`src/rtl/trap_ctrl.sv`:
```
// ============================================================================
// trap_ctrl -- machine-mode trap sequencer
//
// Purpose:
//   Accepts one request at a time from the core: a synchronous exception, an
//   mret, or an enabled machine interrupt. It then stalls the pipeline and
//   waits for it to drain. It commits the trap or return to the CSR file with
//   a single-cycle strobe and finally hands a PC redirect to fetch.
//
//   Sequence:  IDLE -> DRAIN (until pipe_idle) -> COMMIT (1 cycle)
//              -> REDIRECT (until redirect_ready) -> IDLE
//
// Ports:
//   ctrl_clk, ctrl_reset       clock, asynchronous active-high reset
//   exc_valid/exc_cause/exc_pc exception request (sampled in IDLE only)
//   mret_req                   mret request (sampled in IDLE only)
//   irq_ext/irq_timer/irq_soft raw machine interrupt pending lines
//   mie_en                     {MEIE, MTIE, MSIE} per-line enables
//   ctrl_mie                   global interrupt enable (mstatus.MIE)
//   irq_pc                     PC saved as mepc when an interrupt is taken
//   pipe_idle                  older instructions retired, CSR writes visible
//   mtvec, mepc                live CSR values used to form the redirect PC
//   redirect_ready             fetch accepts the redirect
//   stall                      high whenever the sequencer is not IDLE
//   ctrl_trap/ctrl_mret        one-cycle commit strobe, mret qualifier
//   trap_pc/trap_info          mepc value and {is_interrupt, cause[3:0]}
//   redirect_valid/redirect_pc redirect request and target to fetch
// ============================================================================
module trap_ctrl (
    input  logic        ctrl_clk,
    input  logic        ctrl_reset,
    input  logic        exc_valid,
    input  logic [3:0]  exc_cause,
    input  logic [31:0] exc_pc,
    input  logic        mret_req,
    input  logic        irq_ext,
    input  logic        irq_timer,
    input  logic        irq_soft,
    input  logic [2:0]  mie_en,
    input  logic        ctrl_mie,
    input  logic [31:0] irq_pc,
    input  logic        pipe_idle,
    input  logic [31:0] mtvec,
    input  logic [31:0] mepc,
    input  logic        redirect_ready,
    output logic        stall,
    output logic        ctrl_trap,
    output logic        ctrl_mret,
    output logic [31:0] trap_pc,
    output logic [4:0]  trap_info,
    output logic        redirect_valid,
    output logic [31:0] redirect_pc
);

    // Machine interrupt cause codes.
    localparam logic [3:0] CAUSE_M_SOFT  = 4'd3;
    localparam logic [3:0] CAUSE_M_TIMER = 4'd7;
    localparam logic [3:0] CAUSE_M_EXT   = 4'd11;

    // mtvec MODE field value that selects vectored interrupt dispatch.
    localparam logic [1:0] MTVEC_VECTORED = 2'b01;

    typedef enum logic [1:0] {
        S_IDLE,
        S_DRAIN,
        S_COMMIT,
        S_REDIRECT
    } state_t;

    state_t      r_state;
    state_t      w_state_nxt;

    // Captured description of the request being sequenced.
    logic        r_is_mret;
    logic        r_is_irq;
    logic [3:0]  r_cause;
    logic [31:0] r_pc;

    // Request selection results, meaningful only while IDLE.
    logic [2:0]  w_irq_pend;
    logic        w_irq_take;
    logic        w_accept;
    logic        w_cap_mret;
    logic        w_cap_irq;
    logic [3:0]  w_cap_cause;
    logic [31:0] w_cap_pc;

    // Redirect target pieces.
    logic [31:0] w_vec_base;
    logic [31:0] w_vec_off;

    // ------------------------------------------------------------------------
    // Request arbitration: exception > mret > interrupt.
    // Within interrupts: external > software > timer (mie_en is {E, T, S}).
    // ------------------------------------------------------------------------
    assign w_irq_pend = {irq_ext, irq_timer, irq_soft} & mie_en;
    assign w_irq_take = ctrl_mie && (|w_irq_pend);

    // NOTE: every signal written in an always_comb gets a default first, so
    // no path leaves it unassigned and no latch is inferred.
    always_comb begin
        w_accept    = 1'b0;
        w_cap_mret  = 1'b0;
        w_cap_irq   = 1'b0;
        w_cap_cause = 4'd0;
        w_cap_pc    = 32'd0;
        if (exc_valid) begin
            w_accept    = 1'b1;
            w_cap_cause = exc_cause;
            w_cap_pc    = exc_pc;
        end else if (mret_req) begin
            w_accept    = 1'b1;
            w_cap_mret  = 1'b1;
        end else if (w_irq_take) begin
            w_accept    = 1'b1;
            w_cap_irq   = 1'b1;
            w_cap_pc    = irq_pc;
            if (w_irq_pend[2]) begin
                w_cap_cause = CAUSE_M_EXT;
            end else if (w_irq_pend[0]) begin
                w_cap_cause = CAUSE_M_SOFT;
            end else begin
                w_cap_cause = CAUSE_M_TIMER;
            end
        end
    end

    // ------------------------------------------------------------------------
    // FSM: state register
    // ------------------------------------------------------------------------
    // NOTE: sequential state uses non-blocking assignments so that every
    // flop samples pre-edge values, independent of statement order.
    always_ff @(posedge ctrl_clk or posedge ctrl_reset) begin
        if (ctrl_reset) begin
            r_state <= S_IDLE;
        end else begin
            r_state <= w_state_nxt;
        end
    end

    // ------------------------------------------------------------------------
    // FSM: next-state logic
    // ------------------------------------------------------------------------
    always_comb begin
        w_state_nxt = r_state;
        case (r_state)
            S_IDLE: begin
                if (w_accept) begin
                    w_state_nxt = S_DRAIN;
                end
            end
            S_DRAIN: begin
                if (pipe_idle) begin
                    w_state_nxt = S_COMMIT;
                end
            end
            S_COMMIT: begin
                w_state_nxt = S_REDIRECT;
            end
            S_REDIRECT: begin
                if (redirect_ready) begin
                    w_state_nxt = S_IDLE;
                end
            end
            default: begin
                w_state_nxt = S_IDLE;
            end
        endcase
    end

    // ------------------------------------------------------------------------
    // Capture registers: loaded only when IDLE accepts a request, and held
    // through the remainder of the sequence.
    // ------------------------------------------------------------------------
    // NOTE: these are control state, not storage arrays, so they are reset;
    // a reset mid-sequence must not leave a stale cause/pc behind.
    always_ff @(posedge ctrl_clk or posedge ctrl_reset) begin
        if (ctrl_reset) begin
            r_is_mret <= 1'b0;
            r_is_irq  <= 1'b0;
            r_cause   <= 4'd0;
            r_pc      <= 32'd0;
        end else if ((r_state == S_IDLE) && w_accept) begin
            r_is_mret <= w_cap_mret;
            r_is_irq  <= w_cap_irq;
            r_cause   <= w_cap_cause;
            r_pc      <= w_cap_pc;
        end
    end

    // ------------------------------------------------------------------------
    // Redirect target. mtvec/mepc are read live: the CSR file has already
    // absorbed the commit by the time the sequencer reaches REDIRECT.
    // Vectored offset arithmetic wraps modulo 2^32.
    // ------------------------------------------------------------------------
    assign w_vec_base = {mtvec[31:2], 2'b00};
    assign w_vec_off  = {26'd0, r_cause, 2'b00};

    // ------------------------------------------------------------------------
    // Outputs: decoded from state and capture registers. In IDLE (and so
    // immediately on reset) every output is zero.
    // ------------------------------------------------------------------------
    always_comb begin
        stall          = (r_state != S_IDLE);
        ctrl_trap      = 1'b0;
        ctrl_mret      = 1'b0;
        trap_pc        = 32'd0;
        trap_info      = 5'd0;
        redirect_valid = 1'b0;
        redirect_pc    = 32'd0;
        case (r_state)
            S_COMMIT: begin
                ctrl_trap = 1'b1;
                ctrl_mret = r_is_mret;
                // An mret writes neither mepc nor mcause.
                if (!r_is_mret) begin
                    trap_pc   = r_pc;
                    trap_info = {r_is_irq, r_cause};
                end
            end
            S_REDIRECT: begin
                redirect_valid = 1'b1;
                if (r_is_mret) begin
                    redirect_pc = mepc;
                end else if (r_is_irq && (mtvec[1:0] == MTVEC_VECTORED)) begin
                    redirect_pc = w_vec_base + w_vec_off;
                end else begin
                    redirect_pc = w_vec_base;
                end
            end
            default: begin
            end
        endcase
    end

endmodule

```
`config.mk`:
```
export PLATFORM = ihp-sg13g2
export DESIGN_NAME = trap_ctrl
export DESIGN_NICKNAME = d
export VERILOG_FILES = /design/src/rtl/trap_ctrl.sv
export SDC_FILE = /design/constraint.sdc
export NUM_CORES = 1
export LEC_CHECK = 0
export ABC_AREA = 1
export BUFFER_PORTS_ARGS = -buffer_cell sg13g2_buf_2
export CAP_MARGIN = 15
export CORE_MARGIN = 24
export CORE_UTILIZATION = 45
export DETAILED_ROUTE_END_ITERATION = 6
export HOLD_SLACK_MARGIN = 0.05
export PLACE_DENSITY = 0.86
export RECOVER_POWER = 25
export SLEW_MARGIN = 20
export SYNTH_ARGS = -nofsm -noshare
export SYNTH_HDL_FRONTEND = slang
export SYNTH_SLANG_ARGS = --single-unit
```
`constraint.sdc`:
```
create_clock -name ctrl_clk -period 4.12 [get_ports ctrl_clk]
set_input_delay 0.412 -clock ctrl_clk [delete_from_list [all_inputs] [get_ports ctrl_clk]]
set_output_delay 0.412 -clock ctrl_clk [all_outputs]
set_load 0.02 [all_outputs]
```
Yosys cells after proc, flatten, opt, wreduce, memory -nomap -nowiden --
Index checks and enable logic that the tools add are counted.
Cells by class: add/sub/neg operators 1, bitwise logic cells 1, multiplexer cells 29, eq/ne operators 7, reduce and logical (&&, ||, !) cells 7
Operators with widths (count):
- $mux W32 | 8
- $add A32 B6 Y32 | 1
- $mux W4 | 4
- $mux W1 | 10
- $mux W5 | 2
- $pmux W2 S4 | 1
- $mux W2 | 3
- $ne A2 B2 Y1 const B | 3
- $eq A2 B1 Y1 const B | 2
- $eq A2 B2 Y1 const B | 2
- $and A3 B3 Y3 | 1
- $logic_and A1 B1 Y1 | 3
- $mux W3 | 1
- $reduce_and A3 Y1 | 1
- $reduce_or A3 Y1 | 1
- $logic_not A2 Y1 | 1
- $reduce_bool A2 Y1 | 1
Word-level totals: flip-flop bits (word level) 40, word-level logic and storage cells 50, input port bits 145, output and inout port bits 73

Logic depth before layout (Yosys ltp) --
Gate-level depths: netlist (run 1).
depth in word-level cells 8, gate-level depth with buffers 16, mapped depth without buffers 16

Worst setup path after synthesis (run 1) --
OpenSTA, ideal clock, no wires.
path kind input to output, start input port mtvec[2], end output port redirect_pc[30], required time 3.708 ns, path buffers 0, cell stages on the path 14, slack 1.440 ns, arrival time 2.268 ns, cell sequence nand2_2 o21ai_1 nand2_2 nand2_2 nand4_1 nor3_2 nand4_1 nor3_2 nand3_1 nor3_2 nand3_1 nor3_2 nor2_1 o21ai_1
Between the ends: cells in the longest elaborated chain, start to end 4
Ends and longest elaborated chain:
- from (decl) | line 43 | input logic [31:0] mtvec,
- $add A32 B6 Y32 | line 226 | redirect_pc = w_vec_base + w_vec_off;
- $mux W32 | line 225 | end else if (r_is_irq && (mtvec[1:0] == MTVEC_VECTORED)) begin
- $mux W32 | line 223 | if (r_is_mret) begin
- $mux W32 | line 211 | case (r_state)
- to (decl) | line 52 | output logic [31:0] redirect_pc
No other way between the ends.

Worst setup path in the final report (run 1) --
start input port mtvec[1], end output port redirect_pc[31]
Between the ends: cells in the longest elaborated chain, start to end 5
Ends and longest elaborated chain (line):
- $eq A2 B1 Y1 | 225
- $logic_and A1 B1 Y1 | 225
- $mux W32 | 225
- $mux W32 | 223
- $mux W32 | 211
No other way between the ends.

==> results of run 1 <==
flip-flops by register name (all words and copies together) (netlist names):
name,flops
r_is_irq,1
r_state,2
r_cause,4
r_pc,32
r_is_mret,1
cells in the final DEF, fill, tap and decap left out, types with 3 or more instances in the layout:
master,n
a21oi_1,22
a22oi_1,35
buf_1,41
buf_2,215
buf_4,9
dfrbpq_1,40
inv_1,39
nand2_1,76
nand2_2,5
nand2b_1,10
nand3_1,17
nor2_1,40
nor2_2,3
nor2b_1,40
nor3_1,4
nor3_2,4
o21ai_1,59
xnor2_1,3
xor2_1,3
worst paths after layout:
path	from	endpoint	slack, ns	depth (start not counted)
worst min register to register	r_pc[22]	r_pc[22]	0.29	2
worst max register to register	r_state[1]	r_pc[19]	2.54	8
max in group asynchronous	ctrl_reset	r_cause[1]	2.84	5
min in group asynchronous	ctrl_reset	r_pc[7]	0.51	2
worst min-delay path	r_pc[22]	r_pc[22]	0.29	2
worst max-delay path	mtvec[1]	redirect_pc[31]	0.89	16
critical path: cells and delay by family:
kind                   cells  cell delay (ns)
buffers and inverters      2             0.16
and+or+nand+nor           14             2.24
layout make-up:
class,count,area [µm²],share of cell area
clock buffers,9,130.6,0.01746
inverters,39,212.3,0.02837
multi-input cells,329,2932,0.3919
flip-flops and latches,40,1960,0.2619
repair buffers,256,2248,0.3004
power groups by stage:
| stage | clock network, µW | registers, µW | logic [µW] |
|---|---|---|---|
| after CTS | 169 | 819 | 900 |
| after global placement | 0 | 820 | 875 |
| final | 164 | 818 | 900 |
| after floorplan | 0 | 804 | 564 |
| after detailed placement | 0 | 824 | 896 |
| after global routing | 183 | 833 | 985 |
cells by family after synthesis:
family / Yosys count / synth area share
and+or+nand+nor: 205 / 0.3214
buffers and inverters: 64 / 0.07736
DFF: 40 / 0.3697
AOI/OAI and AO/OA: 118 / 0.2151
xor gates and xnor gates: 6 / 0.01643
layer usage:
metal / vias up / wire, µm / global-route usage
Metal2: 1666 / 7940 / 0.2027
Metal3: 89 / 9672 / 0.1817
Metal5: - / 0 / 0
Metal1: 1945 / - / -
Metal4: 0 / 402 / 0.001692
stage by stage:
step                setup slack, ns  instance area [µm²]
finish                       0.8915                 7483
global route                 0.6610                 7483
CTS                          0.9621                 7486
detailed placement           0.9604                 7356
global placement              1.108                 7356
floorplan                     1.440                 5302
==> flow_summary.toml, run 1 <==
[placement]
io_buffers = 217
dp.cells = 664
dpl.hpwl_mm = 15.88
place_congestion = 0.6130

[cts]
cts_resized = 0
holdBufCountCts = 0
clkLatencyLatePin_ns = 0.22
postCtsSetupRepairBufs = 0
clkTransAtPathRegs_ns = 0.04
clock_path_buffers = 2
cts_root_buf = "buf_4"
cts_buffers = 9
cts_sinks = 40
htree_levels = 3
cts_tree = "done"

[timing]
final-hold-violation-count = 0
worst_pin_slew_ns = 0.2846
max_freq_mhz = 309.7
slew_violations = 0
setup_violations = 0
relSlewSlack = 0.8865
drv_fanout = 0
fin_setup_tns_ns = 0
post-route-period-util = 0.7836
final.setup_skew_ns = 0.004424
rsz0062_at_grt = "no"
period_minus_slack_ns = 3.228
holdWs_ns = 0.2914

[detailed_routing]
ant_nets = 0
avgRoutedWirePerCell_um = 26.77
drt_wl_total_mm = 18.02
drt_pass1_iterations = 4
remaining_drc_errors = 0
vias_per_cell = 5.498
drtIter0Drc = 187
vias = 3700

[die]
die_area_um2 = 24500
die-height_um = 156.5
boundaryPins = 218
core_um2 = 11480
rows = 28
initial_core_util = 0.4618
chipWidth_um = 156.5
tap_cells = 0

[setup_path]
cp-start-kind = "primary input"
crit_path_top_delay_cell = "nand4_1"
slowest_delay_ns = 0.30
cp-end-kind = "output port"
worst-path-max-fanout = 5
crit_path_cell_trace = "buf_2, nand3b_1, nor2_2, nand4_1, nor3_2, nand4_1, nor3_2, nand3_1, nor3_2, nand3_1, nor3_2, nand2_2, nand2_2, nand3_1, nand2_1, buf_2"
critPathKind = "primary input to output port"
crit_top_cell = "nor3_2"
worstPathArrival_ns = 2.82
required_ns = 3.71

[cells_and_area]
drive_gt1_frac = 0.3507
fillers = 641
final_cells = 673
syn_to_final_growth_pct = 41.14
antenna_cells = 0
num-nets-final = 820
post-route-util = 0.6517

[pwr]
p_int_uw = 1201
power_density_nw_per_um2 = 251.6
clkPwrFrac = 0.087
p_switching_uw = 681.8
total_power_uw = 1883
ir_worst_vdd_mv = 6.228
pwr-share-seq = 0.435
p_comb_frac = 0.478
sw_frac_of_total = 0.3621
p_leak_uw = 0.2911

[yosys]
synthCells = 433
syn-num-nets = 578
synth.distinct_cells = 22
ys_top_cells_by_area = "dfrbpq_1 (37%), nand2_1 (10%), o21ai_1 (10%), a22oi_1 (7.2%), nor2b_1 (6.8%)"
syn_avg_cell_area_um2 = 12.24
synth_flop_cell = "dfrbpq_1"
ys_warn_count = 1
synth_top_cell_area_share = 0.3697
yosysSeqAreaShare = 0.3697
syn-cell-area_um2 = 5302
synth.largest_area_cell = "dfrbpq_1"
yosysMostFrequentCell = "nand2_1"
ys_ff_latch = 40
yosys-top-cells-count = "nand2_1 (76), o21ai_1 (59), dfrbpq_1 (40), nor2_1 (40), nor2b_1 (40)"

[run]
max-cap-violations = 0

[grt]
grt_max_degree = 9
grt_pass1_vias = 3839
grt.overflow.total = 0
antenna_found_initial = 0
grt_pass1_wl_mm = 26.10
grtUsageTotal = 0.09615

[status]
status = "finished clean"

[hold_path]
hold_path.class = "flop to flop"
Note: power is estimated with default switching activity, not from simulation.
==> inputs of run 2 (changes only) <==
==> constraint.sdc (replaced) <==
create_clock -name ctrl_clk -period 3.16 [get_ports ctrl_clk]
set_input_delay 0.316 -clock ctrl_clk [delete_from_list [all_inputs] [get_ports ctrl_clk]]
set_output_delay 0.316 -clock ctrl_clk [all_outputs]
set_load 0.02 [all_outputs]
==> flow_summary.toml, run 2 (same netlist as run 1, synthesis figures left out) <==
[grt]
grtUsageTotal = 0.09746
grt_pass1_vias = 3830
grt_max_degree = 9
grt.overflow.total = 0
grt_pass1_wl_mm = 26.59
antenna_found_initial = 0

[detailed_routing]
drt_wl_total_mm = 18.25
remaining_drc_errors = 0
dr_wl_metal4_um = 394
metal3_length_mm = 9.500
vias_per_cell = 5.575
ant_nets = 0
drtIter0Drc = 173
drt-metal2-wl_mm = 8.348
drt_pass1_iterations = 4
avgRoutedWirePerCell_um = 26.95
vias = 3774
routed.top_layer = "Metal5"

[setup_path]
slowest_delay_ns = 0.23
r2r_end = "r_pc[26]"
crit_family = "simple AND/OR/NAND/NOR gates"
rr_worst_depth = 9
worst-path-max-fanout = 5
cp-start-kind = "flop"
cp-end-kind = "output port"
crit_path_top_delay_cell = "nand4_1"
path_depth = 17
regToRegSetupSlack_ns = 1.67
crit_top_cell = "nand2_2"
crit_path_cell_trace = "nand2_2, o21ai_1, nand2_2, nand2_2, nand4_1, nor3_2, nand4_1, nor3_2, nand3_1, nor3_2, nand3_1, nor3_2, nand2_2, nand2_2, nand3_1, nand2_1, buf_2"
worstPathArrival_ns = 2.59
critPathKind = "flop to output port"
worst-path-buf-inv = 1
required_ns = 2.84
r2r-start = "r_state[1]"

[timing]
worst_pin_slew_ns = 0.2808
setup_violations = 0
holdWs_ns = 0.2833
max_freq_mhz = 344.5
post-route-period-util = 0.9186
fin_setup_tns_ns = 0
drv_fanout = 0
slew_violations = 0
worst_slack_ns = 0.2572
relSlewSlack = 0.8880
rsz0062_at_grt = "no"
period_minus_slack_ns = 2.903
final.setup_skew_ns = 0.006502
final-hold-violation-count = 0

[cts]
cts_resized = 0
cts_tree = "done"
clkTransAtPathRegs_ns = 0.04
cts_buffers = 9
clock_path_buffers = 2
clkLatencyLatePin_ns = 0.22
cts_root_buf = "buf_4"
cts_sinks = 40
htree_levels = 3

[pwr]
power_density_nw_per_um2 = 327.0
p_switching_uw = 891.0
pwr-share-seq = 0.436
p_leak_uw = 0.2866
p_int_uw = 1564
ir_worst_vdd_mv = 8.027
clkPwrFrac = 0.085
sw_frac_of_total = 0.3629
p_comb_frac = 0.479

[hold_path]
hold_path_depth = 3
worst_hold_startpoint = "mret_req"
min_to = "r_is_mret"
hold_path.class = "primary input to flop"

[cells_and_area]
multi_input_area_um2 = 2932
syn_to_final_growth_pct = 41.62
register_area_um2 = 1960
num-nets-final = 824
largest_register_ff_count = 32
drive_gt1_frac = 0.3456
final_cells = 677
final_common_cell = "buf_2"
antenna_cells = 0
reg_top3 = "r_pc (32), r_cause (4), r_state (2)"
top_register = "r_pc"
fillers = 646
layout_common_cells = "buf_2 (213), nand2_1 (76), o21ai_1 (59)"

[die]
die-height_um = 156.5
core_um2 = 11480
boundaryPins = 218
rows = 28
tap_cells = 0
die_area_um2 = 24500
chipWidth_um = 156.5
initial_core_util = 0.4618

[status]
status = "finished clean"

[placement]
io_buffers = 217
place_congestion = 0.6181
dp_slack_ns = 0.1326
dpl.hpwl_mm = 15.98
dp.cells = 664

[run]
max-cap-violations = 0
-- run 2: cell count changes in the layout (fill, tap and decap cells not counted) --
cell | before | now
buf_2 | 215 | 213
buf_1 | 41 | 47
-- run 2: worst min-delay path, delay by kind of cell --
family	cells	cell delay, ns
simple gates	1	0.04
compound gates	1	0.04
buf+inv	1	0.06
-- run 2: worst max-delay path by stage --
| stage | slack, ns | endpoint | startpoint |
|---|---|---|---|
| 5_1_grt | 0.02 | redirect_pc[31] | r_cause[0] |
| 4_1_cts | 0.08 | redirect_pc[31] | r_cause[0] |
| 6_report | 0.26 | redirect_pc[31] | r_cause[0] |
| 3_5_place_dp | 0.13 | redirect_pc[31] | mtvec[2] |
| 2_1_floorplan | 0.67 | redirect_pc[30] | mtvec[2] |
| 3_3_place_gp | 0.32 | redirect_pc[31] | mtvec[2] |
-- run 2: repair_timing --
action,in CTS,in global routing
hold buffers,0,0
setup endpoints to repair,0,7
setup buffers,0,4
-- run 2: per-layer routing --
layer,vias to the layer above,global-route usage
Metal5,-,0
Metal2,1702,0.2168
Metal4,2,0
Metal3,109,0.1768
Metal1,1961,-
-- run 2: final cells by class --
class                      count  share of cell area
inverter                      39             0.02827
clock buffer                   9             0.01740
timing repair buffer         260              0.3028
multi-input combinational    329              0.3905
sequential                    40              0.2610
-- run 2: stage by stage --
step	instance area (µm²)	total power, µW	util
4_1_cts	7486	2462	0.6520
3_3_place_gp	7356	2210	0.6406
3_5_place_dp	7356	2248	0.6406
5_1_grt	7508	2606	0.6539
2_1_floorplan	5302	1784	-
6_report	7508	2455	0.6539
-- run 2: power groups by stage --
stage               clock network (µW)  logic [µW]  registers [µW]
floorplan                            0         736            1050
global placement                     0        1140            1070
detailed placement                   0        1170            1080
CTS                                215        1180            1070
global route                       233        1290            1090
finish                             208        1180            1070
==> inputs of run 3 (changes only) <==
--- a/config.mk
+++ b/config.mk
@@ -13,7 +13,6 @@
 export DETAILED_ROUTE_END_ITERATION = 6
 export HOLD_SLACK_MARGIN = 0.05
 export PLACE_DENSITY = 0.86
-export RECOVER_POWER = 25
 export SLEW_MARGIN = 20
 export SYNTH_ARGS = -nofsm -noshare
 export SYNTH_HDL_FRONTEND = slang
==> flow_summary.toml, run 3 (same netlist as run 1, synthesis figures left out) <==
[detailed_routing]
dr_wl_metal4_um = 478
vias_per_cell = 5.570
drtIter0Drc = 207
ant_nets = 0
remaining_drc_errors = 0
metal3_length_mm = 9.565
drt-metal2-wl_mm = 8.202
drt_pass1_iterations = 4
drt_wl_total_mm = 18.25
avgRoutedWirePerCell_um = 26.95
routed.top_layer = "Metal4"
vias = 3771

[die]
tap_cells = 0
core_um2 = 11480
die_area_um2 = 24500
die-height_um = 156.5
initial_core_util = 0.4618
chipWidth_um = 156.5
rows = 28
boundaryPins = 218

[placement]
dpl.hpwl_mm = 15.98
place_congestion = 0.6181
dpl-instance-area_um2 = 7356
io_buffers = 217

[cells_and_area]
reg_top3 = "r_pc (32), r_cause (4), r_state (2)"
antenna_cells = 0
num-nets-final = 824
largest_register_ff_count = 32
drive_gt1_frac = 0.3516
final_common_cell = "buf_2"
postLayoutCellArea_um2 = 7515
syn_to_final_growth_pct = 41.75
top_register = "r_pc"
layout_common_cells = "buf_2 (217), nand2_1 (76), o21ai_1 (59)"

[timing]
setup_violations = 0
worst_pin_slew_ns = 0.2606
post-route-period-util = 0.9220
relSlewSlack = 0.8961
final-hold-violation-count = 0
final.setup_skew_ns = 0.005199
drv_fanout = 0
holdWs_ns = 0.2834
max_freq_mhz = 343.2
fin_setup_tns_ns = 0
rsz0062_at_grt = "no"
slew_violations = 0
period_minus_slack_ns = 2.914

[cts]
clkTransAtPathRegs_ns = 0.04
htree_levels = 3
cts_sinks = 40
cts_buffers = 9
clkLatencyLatePin_ns = 0.22
clock_path_buffers = 2
cts_tree = "done"
cts_root_buf = "buf_4"
cts_resized = 0

[setup_path]
critPathKind = "flop to output port"
required_ns = 2.84
cp-start-kind = "flop"
cp-end-kind = "output port"
worstPathArrival_ns = 2.60
rr_worst_depth = 9
worst-path-max-fanout = 5

[pwr]
ir_worst_vdd_mv = 8.027
pwr-share-seq = 0.436
p_leak_uw = 0.2865
p_comb_frac = 0.480
power_density_nw_per_um2 = 327.0
sw_frac_of_total = 0.3620
p_int_uw = 1567
p_switching_uw = 889.4
clkPwrFrac = 0.084

[grt]
grt_max_degree = 9
antenna_found_initial = 0
grtUsageTotal = 0.09746
grt_pass1_wl_mm = 26.59
grt_pass1_vias = 3830
grt.overflow.total = 0

[hold_path]
hold_path.class = "primary input to flop"
hold_path_depth = 3

[run]
max-cap-violations = 0

[status]
status = "finished clean"
==> run 3: routing by layer <==
layer | global-route usage | vias up
Metal5 | 0 | -
Metal2 | 0.2168 | 1705
Metal4 | 0 | 0
Metal3 | 0.1768 | 106
Metal1 | - | 1960
==> run 3: what timing repair did <==
item / in CTS / in global routing
setup buffers: 0 / 4
hold buffers: 0 / 0
endpoints found under the setup margin: 0 / 7
hold endpoints to repair: 0 / 0
==> run 3: area by class of cell <==
type / instances / area, µm²
inverter: 39 / 212.3
multi-input combinational: 329 / 2932
fill: 646 / 3966
clock buffer: 9 / 130.6
sequential: 40 / 1960
timing repair buffer: 260 / 2281
==> run 3: stage by stage <==
stage / utilization / cells / setup WS, ns / total power, µW
final: 0.6546 / 677 / 0.2464 / 2457
after global routing: 0.6546 / 677 / 0.02084 / 2610
after CTS: 0.6520 / 673 / 0.08368 / 2462
after detailed placement: 0.6406 / 664 / 0.1326 / 2248
after global placement: 0.6406 / 664 / 0.3203 / 2210
after floorplan: - / 433 / 0.6717 / 1784
==> run 3: worst max-delay path: stages (launching register included) <==
cell      delay (ns)
dfrbpq_1        0.21
nand2_2         0.07
o21ai_1         0.17
nand2_2         0.09
nand2_2         0.06
nand4_1         0.18
nor3_2          0.19
nand4_1         0.23
nor3_2          0.16
nand3_1         0.15
nor3_2          0.14
nand3_1         0.18
nor3_2          0.20
nand2_2         0.09
nand2_2         0.04
nand3_1         0.07
nand2_1         0.05
buf_2           0.10
==> run 3: power by group through the flow <==
stage | clock network, µW | registers, µW | logic [µW]
after floorplan | 0 | 1050 | 736
after global placement | 0 | 1070 | 1140
after detailed placement | 0 | 1080 | 1170
after CTS | 215 | 1070 | 1180
after global routing | 233 | 1090 | 1290
final | 207 | 1070 | 1180
==> run 3: worst paths after layout <==
path	startpoint	to	slack, ns
min in group asynchronous	ctrl_reset	r_pc[7]	0.42
hold / removal	mret_req	r_is_mret	0.28
setup reg to reg	r_state[1]	r_pc[26]	1.67
hold reg to reg	r_pc[21]	r_pc[21]	0.29
setup / recovery	r_cause[0]	redirect_pc[31]	0.25
max in group asynchronous	ctrl_reset	r_cause[1]	1.95
